File: config.mk
export PLATFORM = ihp-sg13g2
export DESIGN_NAME = yf_prog_loader
export DESIGN_NICKNAME = d
export VERILOG_FILES = /design/src/rtl/yf_pkg.sv /design/src/rtl/yf_prog_loader.sv
export SDC_FILE = /design/constraint.sdc
export NUM_CORES = 1
export LEC_CHECK = 0
export BUFFER_PORTS_ARGS = -buffer_cell sg13g2_buf_2
export CORE_ASPECT_RATIO = 1.25
export CORE_UTILIZATION = 46
export CTS_BUF_LIST = sg13g2_buf_8
export DETAILED_ROUTE_END_ITERATION = 7
export PLACE_DENSITY_LB_ADDON = 0.15
export SYNTH_ARGS = -nofsm -noshare
export SYNTH_HDL_FRONTEND = slang
export SYNTH_SLANG_ARGS = --single-unit
export TNS_END_PERCENT = 20
File: constraint.sdc
create_clock -name clk -period 1.95 [get_ports clk]
set_input_delay 0.195 -clock clk [delete_from_list [all_inputs] [get_ports clk]]
set_output_delay 0.195 -clock clk [all_outputs]
set_load 0.01 [all_outputs]
File: src/rtl/yf_pkg.sv
// Shared definitions for the yfcpu core and its program loader.
package yf_pkg;

    localparam int im_size = 8;
    localparam int rf_size = 4;
    localparam int iw_size = 16;

    localparam logic [3:0] OP_HALT = 4'h0;
    localparam logic [3:0] OP_LRI  = 4'h1;
    localparam logic [3:0] OP_ADD  = 4'h2;
    localparam logic [3:0] OP_OR   = 4'h3;
    localparam logic [3:0] OP_XOR  = 4'h4;

    localparam logic [7:0] SYNC_BYTE = 8'hA5;

    typedef enum logic [2:0] {
        ST_IDLE = 3'd0,
        ST_LEN  = 3'd1,
        ST_HI   = 3'd2,
        ST_LO   = 3'd3,
        ST_SUM  = 3'd4,
        ST_RUN  = 3'd5,
        ST_ERR  = 3'd6
    } ld_state_e;

endpackage

File: src/rtl/yf_prog_loader.sv
// Byte-serial framed image loader: SYNC, LEN, 2*LEN payload bytes (high first), SUM.
// Writes assembled words into instruction memory and gates the core's reset.
module yf_prog_loader #(
    parameter int im_size   = yf_pkg::im_size,
    parameter int iw_size   = yf_pkg::iw_size,
    parameter bit BOOT_HOLD = 1'b0
) (
    input  logic               clk,
    input  logic               rst,
    input  logic [7:0]         in_data,
    input  logic               in_valid,
    output logic               in_ready,
    output logic               imem_we,
    output logic [im_size-1:0] imem_addr,
    output logic [iw_size-1:0] imem_wdata,
    output logic               cpu_rst,
    output logic               load_done,
    output logic               load_err,
    output logic [im_size:0]   words_loaded
);

    localparam logic [2:0] S_IDLE = yf_pkg::ST_IDLE;
    localparam logic [2:0] S_LEN  = yf_pkg::ST_LEN;
    localparam logic [2:0] S_HI   = yf_pkg::ST_HI;
    localparam logic [2:0] S_LO   = yf_pkg::ST_LO;
    localparam logic [2:0] S_SUM  = yf_pkg::ST_SUM;
    localparam logic [2:0] S_RUN  = yf_pkg::ST_RUN;
    localparam logic [2:0] S_ERR  = yf_pkg::ST_ERR;

    localparam logic [9:0]     MAX_WORDS = 10'(1 << im_size);
    localparam logic [im_size:0] WL_ONE  = {{im_size{1'b0}}, 1'b1};

    logic [2:0]         state_reg, state_next;
    logic [9:0]         len_reg, len_next;
    logic [7:0]         hi_reg, hi_next;
    logic [7:0]         sum_reg, sum_next;
    logic               ready_reg;
    logic               we_reg, we_next;
    logic [im_size-1:0] addr_reg, addr_next;
    logic [iw_size-1:0] wdata_reg, wdata_next;
    logic               crst_reg, crst_next;
    logic               done_reg, done_next;
    logic               err_reg, err_next;
    logic [im_size:0]   wl_reg, wl_next;

    logic       accept;
    logic [9:0] len_eff;
    logic [9:0] wl_inc;

    assign accept  = in_valid && ready_reg;
    // LEN of zero encodes a full 256-word image
    assign len_eff = (in_data == 8'h00) ? 10'd256 : {2'b00, in_data};
    assign wl_inc  = 10'(wl_reg) + 10'd1;

    always_comb begin
        state_next = state_reg;
        len_next   = len_reg;
        hi_next    = hi_reg;
        sum_next   = sum_reg;
        we_next    = 1'b0;
        addr_next  = addr_reg;
        wdata_next = wdata_reg;
        crst_next  = crst_reg;
        done_next  = 1'b0;
        err_next   = err_reg;
        wl_next    = wl_reg;

        case (state_reg)
            S_IDLE, S_RUN, S_ERR: begin
                if (accept && in_data == yf_pkg::SYNC_BYTE) begin
                    state_next = S_LEN;
                    crst_next  = 1'b1;
                    err_next   = 1'b0;
                    wl_next    = '0;
                end
            end
            S_LEN: begin
                if (accept) begin
                    sum_next  = 8'h00;
                    addr_next = '0;
                    if (len_eff > MAX_WORDS) begin
                        state_next = S_ERR;
                        err_next   = 1'b1;
                    end else begin
                        len_next   = len_eff;
                        state_next = S_HI;
                    end
                end
            end
            S_HI: begin
                if (accept) begin
                    hi_next    = in_data;
                    sum_next   = sum_reg + in_data;
                    state_next = S_LO;
                end
            end
            S_LO: begin
                if (accept) begin
                    we_next    = 1'b1;
                    wdata_next = iw_size'({hi_reg, in_data});
                    addr_next  = wl_reg[im_size-1:0];
                    wl_next    = wl_reg + WL_ONE;
                    sum_next   = sum_reg + in_data;
                    state_next = (wl_inc == len_reg) ? S_SUM : S_HI;
                end
            end
            S_SUM: begin
                if (accept) begin
                    if (in_data == sum_reg) begin
                        state_next = S_RUN;
                        crst_next  = 1'b0;
                        done_next  = 1'b1;
                    end else begin
                        state_next = S_ERR;
                        err_next   = 1'b1;
                    end
                end
            end
            default: state_next = S_IDLE;
        endcase
    end

    always_ff @(posedge clk) begin
        if (rst) begin
            state_reg <= S_IDLE;
            len_reg   <= '0;
            hi_reg    <= '0;
            sum_reg   <= '0;
            ready_reg <= 1'b0;
            we_reg    <= 1'b0;
            addr_reg  <= '0;
            wdata_reg <= '0;
            crst_reg  <= BOOT_HOLD;
            done_reg  <= 1'b0;
            err_reg   <= 1'b0;
            wl_reg    <= '0;
        end else begin
            state_reg <= state_next;
            len_reg   <= len_next;
            hi_reg    <= hi_next;
            sum_reg   <= sum_next;
            ready_reg <= 1'b1;
            we_reg    <= we_next;
            addr_reg  <= addr_next;
            wdata_reg <= wdata_next;
            crst_reg  <= crst_next;
            done_reg  <= done_next;
            err_reg   <= err_next;
            wl_reg    <= wl_next;
        end
    end

    assign in_ready     = ready_reg;
    assign imem_we      = we_reg;
    assign imem_addr    = addr_reg;
    assign imem_wdata   = wdata_reg;
    assign cpu_rst      = crst_reg;
    assign load_done    = done_reg;
    assign load_err     = err_reg;
    assign words_loaded = wl_reg;

endmodule

Yosys cells after proc, flatten, opt, wreduce, memory -nomap -nowiden

Cells that the tools add are included.

Word-level logic and storage cells: 91
Register bits: 67

Muxes and demuxes: 31
Reductions and logical operators: 22
$add $sub $neg: 3
Equal/unequal tests: 18
Bitwise operators: 4
Magnitude comparators: 1

Operators by type and width:

| kind                                                 | number |
|---|---|
| case mux 8 bit (2 select lines)                      | 2 |
| two-way mux 9 bit                                    | 3 |
| two-way mux 8 bit                                    | 3 |
| two-way mux 3 bit                                    | 7 |
| case mux 9 bit (2 select lines)                      | 1 |
| != test 2 bit, second input constant                 | 8 |
| case mux 3 bit (5 select lines)                      | 1 |
| AND reduction 3 bit                                  | 4 |
| two-way mux 1 bit                                    | 11 |
| adder 9 x 1 -> 10 bit, second input constant         | 1 |
| equality test 10 bit                                 | 1 |
| adder 9 x 1 -> 9 bit, second input constant          | 1 |
| equality test 3 bit, second input constant           | 3 |
| greater-than comparator 9 bit, second input constant | 1 |
| adder 8 bit                                          | 1 |
| equality test 8 bit                                  | 1 |
| equality test 8 bit, second input constant           | 1 |
| zero test 8 bit                                      | 1 |
| nonzero test 2 bit                                   | 4 |
| equality test 3 x 2 -> 1 bit, second input constant  | 2 |
| AND reduction 6 bit                                  | 1 |
| OR reduction 3 bit                                   | 2 |
| AND reduction 5 bit                                  | 1 |
| NOT 1 bit                                            | 4 |
| other kinds (11)                                     | 14 |

Depth between registers and ports, before layout

Gate-level depths: netlist of run 1.

Depth after elaboration: 6
Mapped depth: 10

Least setup slack after synthesis of run 1

OpenSTA, ideal clock, no wires.

Path type: reg-to-reg
Start: register wl_reg[2] (netlist: words_loaded[2])
End: register state_reg[1]
Data arrival time: 1.324 ns
Period minus slack after synthesis: 1.443 ns
Library setup time: 0.119 ns
Buffers on the path: 3
Stages on the path, launching flop included: 11
Slack: 0.507 ns
Required time: 1.831 ns
Path through: dfrbpq_1 buf_8 and3_1 buf_8 and4_1 buf_8 mux2_1 mux2_1 a22oi_1 or4_1 a21o_1

Longest elaborated chain between the ends: 5

Ends and longest elaborated chain:

| item                            | RTL line              | source |
|---|---|---|
| start: declaration              | yf_prog_loader.sv:44  | `logic [im_size:0] wl_reg, wl_next;` |
| start signal: assignment        | yf_prog_loader.sv:149 | `wl_reg <= wl_next;` |
| adder 9 x 1 -> 10 bit           | yf_prog_loader.sv:53  | `assign wl_inc = 10'(wl_reg) + 10'd1;` |
| equality test 10 bit            | yf_prog_loader.sv:104 | `state_next = (wl_inc == len_reg) ? S_SUM : S_HI;` |
| two-way mux 3 bit               | yf_prog_loader.sv:104 |  |
| two-way mux 3 bit               | yf_prog_loader.sv:98  | `if (accept) begin` |
| case mux 3 bit (5 select lines) | yf_prog_loader.sv:68  | `case (state_reg)` |
| end signal: assignment          | yf_prog_loader.sv:138 | `state_reg <= state_next;` |
| end: declaration                | yf_prog_loader.sv:33  | `logic [2:0] state_reg, state_next;` |

Every way passes these cells. The select of a mux whose other input is x is not followed.
A chain may end at the register's enable or synchronous reset.

Final worst setup path of run 1

Same ends and word-level chain as after synthesis.

==> results.tsv, run 1 <==
stage	metric	value	unit
status	outcome	finished with violations	
status	failing checks	max-fanout violations	
worst_setup_path	required time of the worst setup path	2.06	ns
cts	clock transition at the registers of the reported paths	0.03	ns
cts	number of buffers inserted by hold repair at cts	0	
layout	non-filler instance count after layout	603	
worst_setup_path	largest driver fanout on the critical path	7	
timing	Final min period	1.526	ns
floorplan	horizontal extent of the die	145.2	µm
floorplan	DIE AREA	25070	µm²
route	number of detailed-route iterations in the first pass	4	
layout	signed area change from the synthesized netlist to the final layout	16.64	%
cts	Clk Latency, worst-skew pair	0.22	ns
cts	clk buf depth	2	
power_and_ir_drop	overall power after layout	2.978	mW
timing	setup repair after global routing missed its margin	no	
route	antenna-violating nets left	0	
route	length of routed Metal4 wiring	390	µm
layout	number of flip-flops in the largest register	16	
route	WL/cell	21.98	µm
synth	post-synthesis instance area	6976	µm²
timing	max-fanout violation count	1	
synth	leading area contributor after synthesis	sg13g2_dfrbpq_1	
route	Post-Route WL	13.26	mm
timing	Final Max Slew Viols	0	
power_and_ir_drop	Power Dens Cells	366.0	nW/µm²
timing	fin crit share	78.23	%
route	overall via count from detail_route	3364	
synth	Synth Flop Type	sg13g2_dfrbpq_1	
cts	TritonCTS clock tree	built	
floorplan	starting density of the core	46.84	%
cts	H-Tree Depth	4	
route	post-route DRC violation count	0	
cts	Clk Tree Root Cell	sg13g2_buf_8	
worst_setup_path	slowest library cell on the worst path	sg13g2_and4_1	
grt	via count of the first global-routing pass	3344	
timing	worst clock skew	0.003956	ns
layout	share of post-route cells with drive strength above 1	11.94	%
timing	Slew HR	83.49	%
route	routed length on Metal2	7.237	mm
synth	fraction of the yosys area taken by sequential cells	46.35	%
cts	number of buffers inserted to repair setup after CTS	0	
synth	count of cell types in the netlist	34	
layout	Util after Layout	54.64	%
route	DRC violation total after the first TritonRoute iteration	195	
floorplan	boundary pin count	49	
synth	area share of the largest cell type after synthesis	46.35	%
grt	global routing usage summed across all routing layers	7.684	%
cts	quantity of gates resized following cts	0	
grt	antenna violations before repair	0	
grt	GRT Residual Overflow	0	
job	max-cap viol count	0	
synth	synthesized netlist cell count	466	
worst_setup_path	CP dominant cell by count	sg13g2_mux2_1	
worst_setup_path	Arr. time, crit path	1.63	ns
worst_hold_path	Hold WC Path Type	primary input to flip-flop	
place	number of cells in the design after placement	572	
timing	FMAX	655.5	MHz
grt	wire length of the first global-routing pass	21.60	mm
floorplan	height of the die	172.7	µm
layout	number of inserted diodes	0	
floorplan	Core Box Area	14890	µm²
timing	slew of the pin with the lowest slew margin	0.4139	ns
synth	largest cells by area after synthesis	sg13g2_dfrbpq_1 46%, sg13g2_nand2_1 10%, sg13g2_a21oi_1 7.8%	
route	post-detailed-route via-to-cell ratio	5.579	
timing	final-report hold violation count	0	
synth	syn_area_per_cell	14.97	µm²
worst_setup_path	longest individual stage delay on the worst path	0.27	ns
worst_setup_path	CP Capture Type	flip-flop	
cts	Inserted Clock Buffers	17	
place	RePlAce Congestion	0.5162	
place	quantity of I/O buffers inserted on ports	48	
route	WL Metal3	5.628	mm
worst_setup_path	type of the worst setup path	flip-flop to flip-flop	
worst_setup_path	startpoint type of the worst setup path	flip-flop	
cts	number of clock sinks	66	
power_and_ir_drop	leakage power of the design	455.3	nW
worst_setup_path	series of cell instances along the critical path	and3_1, and4_1, mux2_1, mux2_1, a22oi_1, or4_1, a21o_1	
timing	total negative slack for setup checks	0	ns
floorplan	Site Rows	36	
timing	Setup-failing EPs final	0	
place	Post-DP HPWL	10.14	mm
grt	pin count of the biggest net entering global routing	17	
floorplan	num tapcells	0	
synth	Yosys reg bits	66	
synth	count of warnings emitted by yosys	1	
layout	count of nets after finishing	602	
power_and_ir_drop	highest ir drop seen on vdd	4.274	mV
==> worst max-delay path, delay by kind of cell, from the launching register on <==
family          cells  cell delay [ns]
mux                 2             0.23
compound gates      2             0.19
simple gates        3             0.74
flops               1             0.25
==> per-layer routing <==
| metal | part of all wire (%) | global-route usage, % | vias up |
|---|---|---|---|
| Metal4 | 2.9 | 0 | 0 |
| Metal1 | - | - | 1813 |
| Metal2 | 55 | 20.63 | 1480 |
| Metal3 | 42 | 11.43 | 71 |
| Metal5 | 0 | 0 | - |
==> path summary, 6_finish.rpt <==
kind / start / endpoint / slack (ns) / cells after the start
max: words_loaded[2]$_SDFFE_PP0P_ / state_reg[1]$_SDFFE_PP0P_ / 0.42 / 7
min: in_data[4] / len_reg[4]$_SDFFE_PP0P_ / 0.19 / 3
max reg2reg: words_loaded[2]$_SDFFE_PP0P_ / state_reg[1]$_SDFFE_PP0P_ / 0.42 / 7
min reg2reg: imem_addr[3]$_SDFFE_PP0P_ / imem_addr[3]$_SDFFE_PP0P_ / 0.29 / 2
==> stage by stage <==
stage	instance area, µm²	hold slack (ns)	setup slack [ns]
after floorplan	7448	0.2733	0.5067
after global placement	7660	0.2812	0.4312
after detailed placement	7660	0.2850	0.4194
after CTS	8138	0.1709	0.4260
after global routing	8138	0.1879	0.3141
final	8138	0.1850	0.4245
==> final cells by class <==
type / count / area [µm²]
Inverter: 11 / 67.13
Clock inverter: 14 / 76.20
Clock buffer: 17 / 401.0
Tie cell: 66 / 479.0
Sequential cell: 66 / 3233
Timing Repair Buffer: 85 / 705.8
Multi-Input combinational cell: 344 / 3175
Fill cell: 855 / 6755
==> power breakdown <==
| group | switching [mW] | internal (mW) |
|---|---|---|
| clock network | 0.408 | 0.655 |
| registers | 0.000356 | 1.83 |
| logic | 0.0597 | 0.0225 |
==> synthesized netlist by cell type, types with 5 or more instances <==
| master | count |
|---|---|
| sg13g2_a21o_1 | 8 |
| sg13g2_a21oi_1 | 60 |
| sg13g2_a22oi_1 | 10 |
| sg13g2_and2_1 | 8 |
| sg13g2_buf_1 | 21 |
| sg13g2_buf_2 | 12 |
| sg13g2_buf_8 | 8 |
| sg13g2_dfrbpq_1 | 66 |
| sg13g2_inv_1 | 9 |
| sg13g2_mux2_1 | 5 |
| sg13g2_nand2_1 | 100 |
| sg13g2_nand2b_1 | 5 |
| sg13g2_nand3_1 | 13 |
| sg13g2_nand3b_1 | 6 |
| sg13g2_nor2_1 | 41 |
| sg13g2_nor3_1 | 5 |
| sg13g2_nor4_1 | 6 |
| sg13g2_o21ai_1 | 29 |
| sg13g2_or2_1 | 7 |
| sg13g2_xnor2_1 | 8 |
| sg13g2_xor2_1 | 12 |
==> cell usage in the layout, fill, tap and decap left out, types with 2 or more instances in the layout <==
master	count
sg13g2_nand2_1	100
sg13g2_dfrbpq_1	66
sg13g2_tiehi	66
sg13g2_a21oi_1	60
sg13g2_buf_2	49
sg13g2_nor2_1	41
sg13g2_buf_1	36
sg13g2_o21ai_1	29
sg13g2_inv_1	23
sg13g2_buf_8	17
sg13g2_nand3_1	13
sg13g2_xor2_1	12
sg13g2_a22oi_1	10
sg13g2_and2_1	8
sg13g2_xnor2_1	8
sg13g2_a21o_1	8
sg13g2_or2_1	7
sg13g2_nand3b_1	6
sg13g2_nor4_1	6
sg13g2_nand2b_1	5
sg13g2_nor3_1	5
sg13g2_mux2_1	5
sg13g2_a221oi_1	4
sg13g2_nor2b_1	4
sg13g2_nand4_1	3
sg13g2_and3_1	3
sg13g2_or4_1	2
sg13g2_nor2_2	2
==> logic make-up after synthesis <==
group | Yosys count | share of synthesized area [%]
AND/OR/NAND/NOR | 207 | 24.34
AO/OA/AOI/OAI | 111 | 15.42
flip-flops | 66 | 46.35
buffers and inverters | 55 | 8.037
XOR/XNOR | 20 | 4.161
multiplexers | 6 | 1.587
other | 1 | 0.1040
Power figures use the tool's default switching activity.
==> run 2, diff against run 1 <==
==> constraint.sdc (replaced) <==
create_clock -name clk -period 1.5 [get_ports clk]
set_input_delay 0.15 -clock clk [delete_from_list [all_inputs] [get_ports clk]]
set_output_delay 0.15 -clock clk [all_outputs]
set_load 0.01 [all_outputs]
==> results.tsv, run 2 (synthesized netlist as in run 1, its figures left out) <==
stage	metric	value	unit
power_and_ir_drop	highest ir drop seen on vdd	6.458	mV
grt	via count of the first global-routing pass	3474	
place	quantity of I/O buffers inserted on ports	48	
worst_hold_path	Hold WC Path Type	primary input to flip-flop	
status	outcome	finished with violations	
cts	Inserted Clock Buffers	17	
grt	GRT Residual Overflow	0	
timing	Worst Setup Slack, final	-0.04197	ns
worst_setup_path	startpoint type of the worst setup path	flip-flop	
layout	count of nets after finishing	617	
route	overall via count from detail_route	3495	
timing	Final min period	1.542	ns
cts	number of buffers inserted by hold repair at cts	0	
place	Post-DP HPWL	10.39	mm
place	minimum setup slack after placement	0.01224	ns
route	DRC violation total after the first TritonRoute iteration	271	
route	number of detailed-route iterations in the first pass	4	
floorplan	Core Box Area	14890	µm²
layout	commonest cells after routing, fill and taps aside	99 x sg13g2_nand2_1, 66 x sg13g2_dfrbpq_1, 66 x sg13g2_tiehi	
cts	clock transition at the registers of the reported paths	0.03	ns
power_and_ir_drop	Seq pwr share	61.3	%
layout	share of post-route cells with drive strength above 1	12.46	%
route	antenna-violating nets left	0	
layout	Util after Layout	55.60	%
cts	TritonCTS clock tree	built	
timing	Slew HR	90.52	%
layout	number of flip-flops in the largest register	16	
timing	FMAX	648.5	MHz
worst_setup_path	Arr. time, crit path	1.64	ns
cts	clk buf depth	2	
place	Placed Instance Area	7747	µm²
route	Post-Route WL	13.67	mm
timing	slew of the pin with the lowest slew margin	0.2376	ns
worst_setup_path	type of the worst setup path	flip-flop to flip-flop	
route	post-route DRC violation count	0	
floorplan	DIE AREA	25070	µm²
cts	number of clock sinks	66	
floorplan	starting density of the core	46.84	%
route	post-detailed-route via-to-cell ratio	5.655	
grt	antenna violations before repair	0	
timing	max-fanout violation count	1	
cts	Clk Tree Root Cell	sg13g2_buf_8	
status	failing checks	max-fanout violations, negative setup slack	
grt	wire length of the first global-routing pass	21.86	mm
cts	Clk Latency, worst-skew pair	0.23	ns
layout	number of inserted diodes	0	
grt	pin count of the biggest net entering global routing	17	
worst_setup_path	CP Capture Type	flip-flop	
floorplan	boundary pin count	49	
timing	final hold slack	0.1306	ns
power_and_ir_drop	share of total power in the clock network	35.9	%
route	WL/cell	22.12	µm
power_and_ir_drop	combinational share of power	2.9	%
layout	post-layout instance area	8281	µm²
floorplan	num tapcells	0	
timing	worst clock skew	0.002663	ns
place	RePlAce Congestion	0.5260	
power_and_ir_drop	leakage power of the design	441.4	nW
floorplan	Site Rows	36	
power_and_ir_drop	net switching power	624.2	µW
timing	setup repair after global routing missed its margin	yes	
timing	final-report hold violation count	0	
power_and_ir_drop	switching power share of the total	16.05	%
power_and_ir_drop	internal power of the cells	3.264	mW
timing	fin crit share	102.8	%
cts	H-Tree Depth	4	
power_and_ir_drop	Power Dens Cells	469.6	nW/µm²
worst_setup_path	required time of the worst setup path	1.59	ns
timing	total negative slack for setup checks	-0.04197	ns
floorplan	height of the die	172.7	µm
grt	global routing usage summed across all routing layers	7.704	%
job	max-cap viol count	0	
layout	leading cell type in the layout, fill and taps excluded	sg13g2_nand2_1	
layout	signed area change from the synthesized netlist to the final layout	18.70	%
timing	Final Max Slew Viols	0	
worst_setup_path	largest driver fanout on the critical path	6	
timing	Setup-failing EPs final	1	
floorplan	horizontal extent of the die	145.2	µm
[run 2: critical path, cell delays in order (launching register included)]
cell             delay (ns)
sg13g2_dfrbpq_1        0.23
sg13g2_a22oi_1         0.18
sg13g2_nor4_1          0.26
sg13g2_nor4_2          0.11
sg13g2_a221oi_1        0.22
sg13g2_xnor2_1         0.17
sg13g2_mux2_1          0.19
sg13g2_o21ai_1         0.04
[run 2: timing repair]
| item | in CTS | in global routing |
|---|---|---|
| endpoints found under the setup margin | 0 | 10 |
| setup buffers | 0 | 4 |
| resized for setup | 0 | 3 |
[run 2: stage by stage]
| step | total power, mW | instances |
|---|---|---|
| after global routing | 3.998 | 618 |
| after CTS | 3.916 | 614 |
| after detailed placement | 2.511 | 583 |
| final | 3.889 | 618 |
| after global placement | 2.509 | 583 |
| after floorplan | 2.481 | 531 |
[run 2: layout make-up]
type	instances	area [µm²]
clock inverter	14	76.20
timing repair buffer	100	823.7
sequential	66	3233
tie	66	479.0
inverter	11	67.13
clock buffer	17	401.0
fill	882	6612
multi-input combinational	344	3201
[run 2: worst paths after layout]
check / startpoint / endpoint / slack, ns / cells after the start
min reg2reg: imem_addr[4]$_SDFFE_PP0P_ / imem_addr[4]$_SDFFE_PP0P_ / 0.29 / 2
max: sum_reg[1]$_SDFFE_PP0P_ / sum_reg[7]$_SDFFE_PP0P_ / -0.04 / 7
min: rst / sum_reg[2]$_SDFFE_PP0P_ / 0.13 / 2
max reg2reg: sum_reg[1]$_SDFFE_PP0P_ / sum_reg[7]$_SDFFE_PP0P_ / -0.04 / 7
[run 2: metal layers]
layer / vias to the layer above / GRT usage (%) / wire, µm
Metal3: 96 / 11.16 / 5652
Metal2: 1563 / 21.09 / 7504
Metal4: 0 / 0 / 512
Metal5: - / 0 / 0
Metal1: 1836 / - / -
[run 2: power by group through the flow]
stage | logic (mW) | clock network, mW | registers, mW
after floorplan | 0.0759 | 0 | 2.41
after global placement | 0.104 | 0 | 2.40
after detailed placement | 0.107 | 0 | 2.40
after CTS | 0.107 | 1.43 | 2.38
after global routing | 0.125 | 1.49 | 2.38
final | 0.111 | 1.40 | 2.38
==> run 3, diff against run 2 <==
--- a/config.mk
+++ b/config.mk
@@ -5,12 +5,16 @@
 export SDC_FILE = /design/constraint.sdc
 export NUM_CORES = 1
 export LEC_CHECK = 0
+export ABC_AREA = 1
 export BUFFER_PORTS_ARGS = -buffer_cell sg13g2_buf_2
+export CELL_PAD_IN_SITES_DETAIL_PLACEMENT = 0
+export CELL_PAD_IN_SITES_GLOBAL_PLACEMENT = 1
 export CORE_ASPECT_RATIO = 1.25
 export CORE_UTILIZATION = 46
 export CTS_BUF_LIST = sg13g2_buf_8
 export DETAILED_ROUTE_END_ITERATION = 7
 export PLACE_DENSITY_LB_ADDON = 0.15
+export SLEW_MARGIN = 10
 export SYNTH_ARGS = -nofsm -noshare
 export SYNTH_HDL_FRONTEND = slang
 export SYNTH_SLANG_ARGS = --single-unit
==> results.tsv, run 3 <==
stage	metric	value	unit
timing	slew of the pin with the lowest slew margin	0.2890	ns
worst_setup_path	CP Capture Type	flip-flop	
place	RePlAce Congestion	0.4730	
layout	commonest cells after routing, fill and taps aside	66 x sg13g2_tiehi, 64 x sg13g2_dfrbpq_1, 58 x sg13g2_a21oi_1	
timing	worst clock skew	0.002132	ns
route	antenna-violating nets left	0	
floorplan	num tapcells	0	
cts	clk buf depth	2	
grt	wire length of the first global-routing pass	18.24	mm
timing	max-fanout violation count	1	
cts	H-Tree Depth	4	
worst_setup_path	Arr. time, crit path	1.42	ns
worst_hold_path	number of cells traversed by the worst hold path	3	
layout	number of inserted diodes	0	
worst_setup_path	startpoint type of the worst setup path	flip-flop	
timing	fin crit share	88.41	%
synth	most frequently used cell type in the post-synthesis netlist	sg13g2_dfrbpq_1	
worst_setup_path	worst setup slack for register-to-register paths	0.17	ns
floorplan	height of the die	162.2	µm
status	outcome	finished with violations	
timing	Final Max Slew Viols	0	
floorplan	Site Rows	33	
route	DRC violation total after the first TritonRoute iteration	180	
timing	Final min period	1.326	ns
synth	Synth Flop Type	sg13g2_dfrbpq_1	
cts	number of clock sinks	66	
synth	count of warnings emitted by yosys	1	
power_and_ir_drop	overall power after layout	4.545	mW
floorplan	starting density of the core	47.13	%
route	Post-Route WL	11.21	mm
worst_setup_path	largest driver fanout on the critical path	5	
timing	Worst Setup Slack, final	0.1739	ns
layout	count of nets after finishing	553	
route	post-route DRC violation count	0	
timing	final-report hold violation count	0	
cts	Inserted Clock Buffers	17	
synth	fraction of the yosys area taken by sequential cells	54.30	%
power_and_ir_drop	Seq pwr share	58.2	%
floorplan	horizontal extent of the die	136.8	µm
power_and_ir_drop	net switching power	904.2	µW
synth	syn_area_per_cell	15.67	µm²
power_and_ir_drop	highest ir drop seen on vdd	4.480	mV
worst_hold_path	worst hold path endpoint	len_reg[6]$_SDFFE_PP0P_	
grt	GRT Residual Overflow	0	
cts	TritonCTS clock tree	built	
cts	number of buffers inserted by hold repair at cts	0	
synth	synthesized netlist cell count	380	
timing	Setup-failing EPs final	0	
grt	pin count of the biggest net entering global routing	17	
synth	largest cells by area after synthesis	sg13g2_dfrbpq_1 54%, sg13g2_a21oi_1 8.8%, sg13g2_o21ai_1 7.3%	
grt	antenna violations before repair	0	
layout	leading cell type in the layout, fill and taps excluded	sg13g2_tiehi	
timing	Slew HR	88.48	%
route	routed length on Metal2	6.312	mm
worst_setup_path	startpoint of the worst register-to-register path	words_loaded[0]$_SDFFE_PP0P_	
grt	via count of the first global-routing pass	2965	
timing	setup repair after global routing missed its margin	no	
synth	leading post-synthesis cells by instance count	66 x sg13g2_dfrbpq_1, 58 x sg13g2_a21oi_1, 48 x sg13g2_o21ai_1	
power_and_ir_drop	Power Dens Cells	597.9	nW/µm²
route	overall via count from detail_route	2891	
route	WL Metal3	4.641	mm
job	max-cap viol count	0	
cts	Clk Latency, worst-skew pair	0.22	ns
grt	global routing usage summed across all routing layers	7.413	%
worst_hold_path	hold path start	in_data[6]	
route	number of detailed-route iterations in the first pass	4	
power_and_ir_drop	combinational share of power	11.7	%
power_and_ir_drop	internal power of the cells	3.640	mW
power_and_ir_drop	switching power share of the total	19.90	%
layout	signed area change from the synthesized netlist to the final layout	27.64	%
synth	count of cell types in the netlist	26	
timing	total negative slack for setup checks	0	ns
worst_setup_path	Worst R2R End	state_reg[2]$_SDFFE_PP0P_	
layout	number of flip-flops in the largest register	16	
route	length of routed Metal4 wiring	250	µm
route	post-detailed-route via-to-cell ratio	5.218	
place	quantity of I/O buffers inserted on ports	48	
floorplan	Core Box Area	12630	µm²
place	Post-DP HPWL	8.803	mm
synth	Yosys reg bits	66	
worst_setup_path	cell depth of the worst flop-to-flop path	9	
worst_setup_path	type of the worst setup path	flip-flop to flip-flop	
power_and_ir_drop	leakage power of the design	344.2	nW
cts	Clk Tree Root Cell	sg13g2_buf_8	
synth	post-synthesis instance area	5955	µm²
route	highest metal layer used by the detailed router	Metal5	
worst_hold_path	Hold WC Path Type	primary input to flip-flop	
floorplan	DIE AREA	22180	µm²
cts	clock transition at the registers of the reported paths	0.03	ns
timing	FMAX	754.1	MHz
synth	area share of the largest cell type after synthesis	54.30	%
status	failing checks	max-fanout violations	
layout	share of post-route cells with drive strength above 1	15.16	%
place	minimum setup slack after placement	0.1122	ns
floorplan	boundary pin count	49	
worst_setup_path	required time of the worst setup path	1.60	ns
power_and_ir_drop	share of total power in the clock network	30.1	%
synth	leading area contributor after synthesis	sg13g2_dfrbpq_1	
route	WL/cell	20.23	µm
-- run 3: changes by cell type in the layout (fill, tap and decap cells not counted), moves of 5 or more --
cell and delta:
sg13g2_or2_1 -7, sg13g2_nor2_1 -8, sg13g2_mux2_1 -5, sg13g2_buf_1 -9, sg13g2_nor3_1 +8, sg13g2_a21o_1 -8
sg13g2_nand2_1 -59, sg13g2_a22oi_1 -5, sg13g2_inv_1 +27, sg13g2_o21ai_1 +19
-- run 3: through the flow --
step           hold slack (ns)  cell area, µm²  cells  utilization (%)
2_1_floorplan           0.2617            6427    445                -
3_3_place_gp            0.2778            7083    520            56.07
3_5_place_dp            0.2838            7091    521            56.13
4_1_cts                 0.1511            7568    552            59.90
5_1_grt                 0.1561            7601    554            60.16
6_report                0.1548            7601    554            60.16
-- run 3: worst max path at each step --
stage	startpoint	slack (ns)	to	cells after the start
6_report	words_loaded[0]$_SDFFE_PP0P_	0.17	state_reg[2]$_SDFFE_PP0P_	9
5_1_grt	words_loaded[0]$_SDFFE_PP0P_	0.01	state_reg[2]$_SDFFE_PP0P_	9
4_1_cts	words_loaded[0]$_SDFFE_PP0P_	0.09	state_reg[2]$_SDFFE_PP0P_	9
3_5_place_dp	words_loaded[0]$_SDFFE_PP0P_	0.11	state_reg[2]$_SDFFE_PP0P_	9
3_3_place_gp	words_loaded[0]$_SDFFE_PP0P_	0.15	state_reg[1]$_SDFFE_PP0P_	10
2_1_floorplan	words_loaded[0]$_SDFFE_PP0P_	0.18	state_reg[2]$_SDFFE_PP0P_	9
-- run 3: final cells by class --
class | count | area [µm²]
fillers | 716 | 5033
flip-flops and latches | 66 | 3237
multi-input cells | 261 | 2413
repair buffers | 93 | 791.1
tie cells | 66 | 479.0
clock buffers | 17 | 401.0
inverters | 37 | 203.2
clock inverters | 14 | 76.20
-- run 3: cell families after synthesis --
| group | after synthesis | share of synthesized area [%] |
|---|---|---|
| AOI/OAI and AO/OA | 113 | 17.55 |
| DFF | 66 | 54.30 |
| xor gates and xnor gates | 19 | 4.631 |
| buffers and inverters | 52 | 5.241 |
| and+or+nand+nor | 129 | 18.16 |
| other | 1 | 0.1219 |
-- run 3: routing by layer --
layer   vias up  GRT usage (%)
Metal4        2              0
Metal5        -              0
Metal2     1254          19.33
Metal3       39          11.11
Metal1     1596              -
-- run 3: critical path: stages, from the launching register on --
cell	delay (ns)
sg13g2_dfrbpq_2	0.21
sg13g2_nand3_1	0.13
sg13g2_nor2b_2	0.07
sg13g2_nand3_1	0.13
sg13g2_nand2b_2	0.16
sg13g2_xnor2_1	0.13
sg13g2_nor2_1	0.07
sg13g2_nor4_2	0.14
sg13g2_nand3_1	0.10
sg13g2_a21oi_1	0.07
-- run 3: power groups by stage --
| stage | sequential (mW) | clock, mW | combinational (mW) |
|---|---|---|---|
| 4_1_cts | 2.64 | 1.40 | 0.530 |
| 3_5_place_dp | 2.67 | 0 | 0.527 |
| 3_3_place_gp | 2.66 | 0 | 0.525 |
| 2_1_floorplan | 2.67 | 0 | 0.338 |
| 5_1_grt | 2.66 | 1.48 | 0.605 |
| 6_report | 2.64 | 1.37 | 0.532 |
-- run 3: timing repair --
action	CTS	global route
resized for setup	0	7
setup buffers	0	2
setup endpoints to repair	0	8
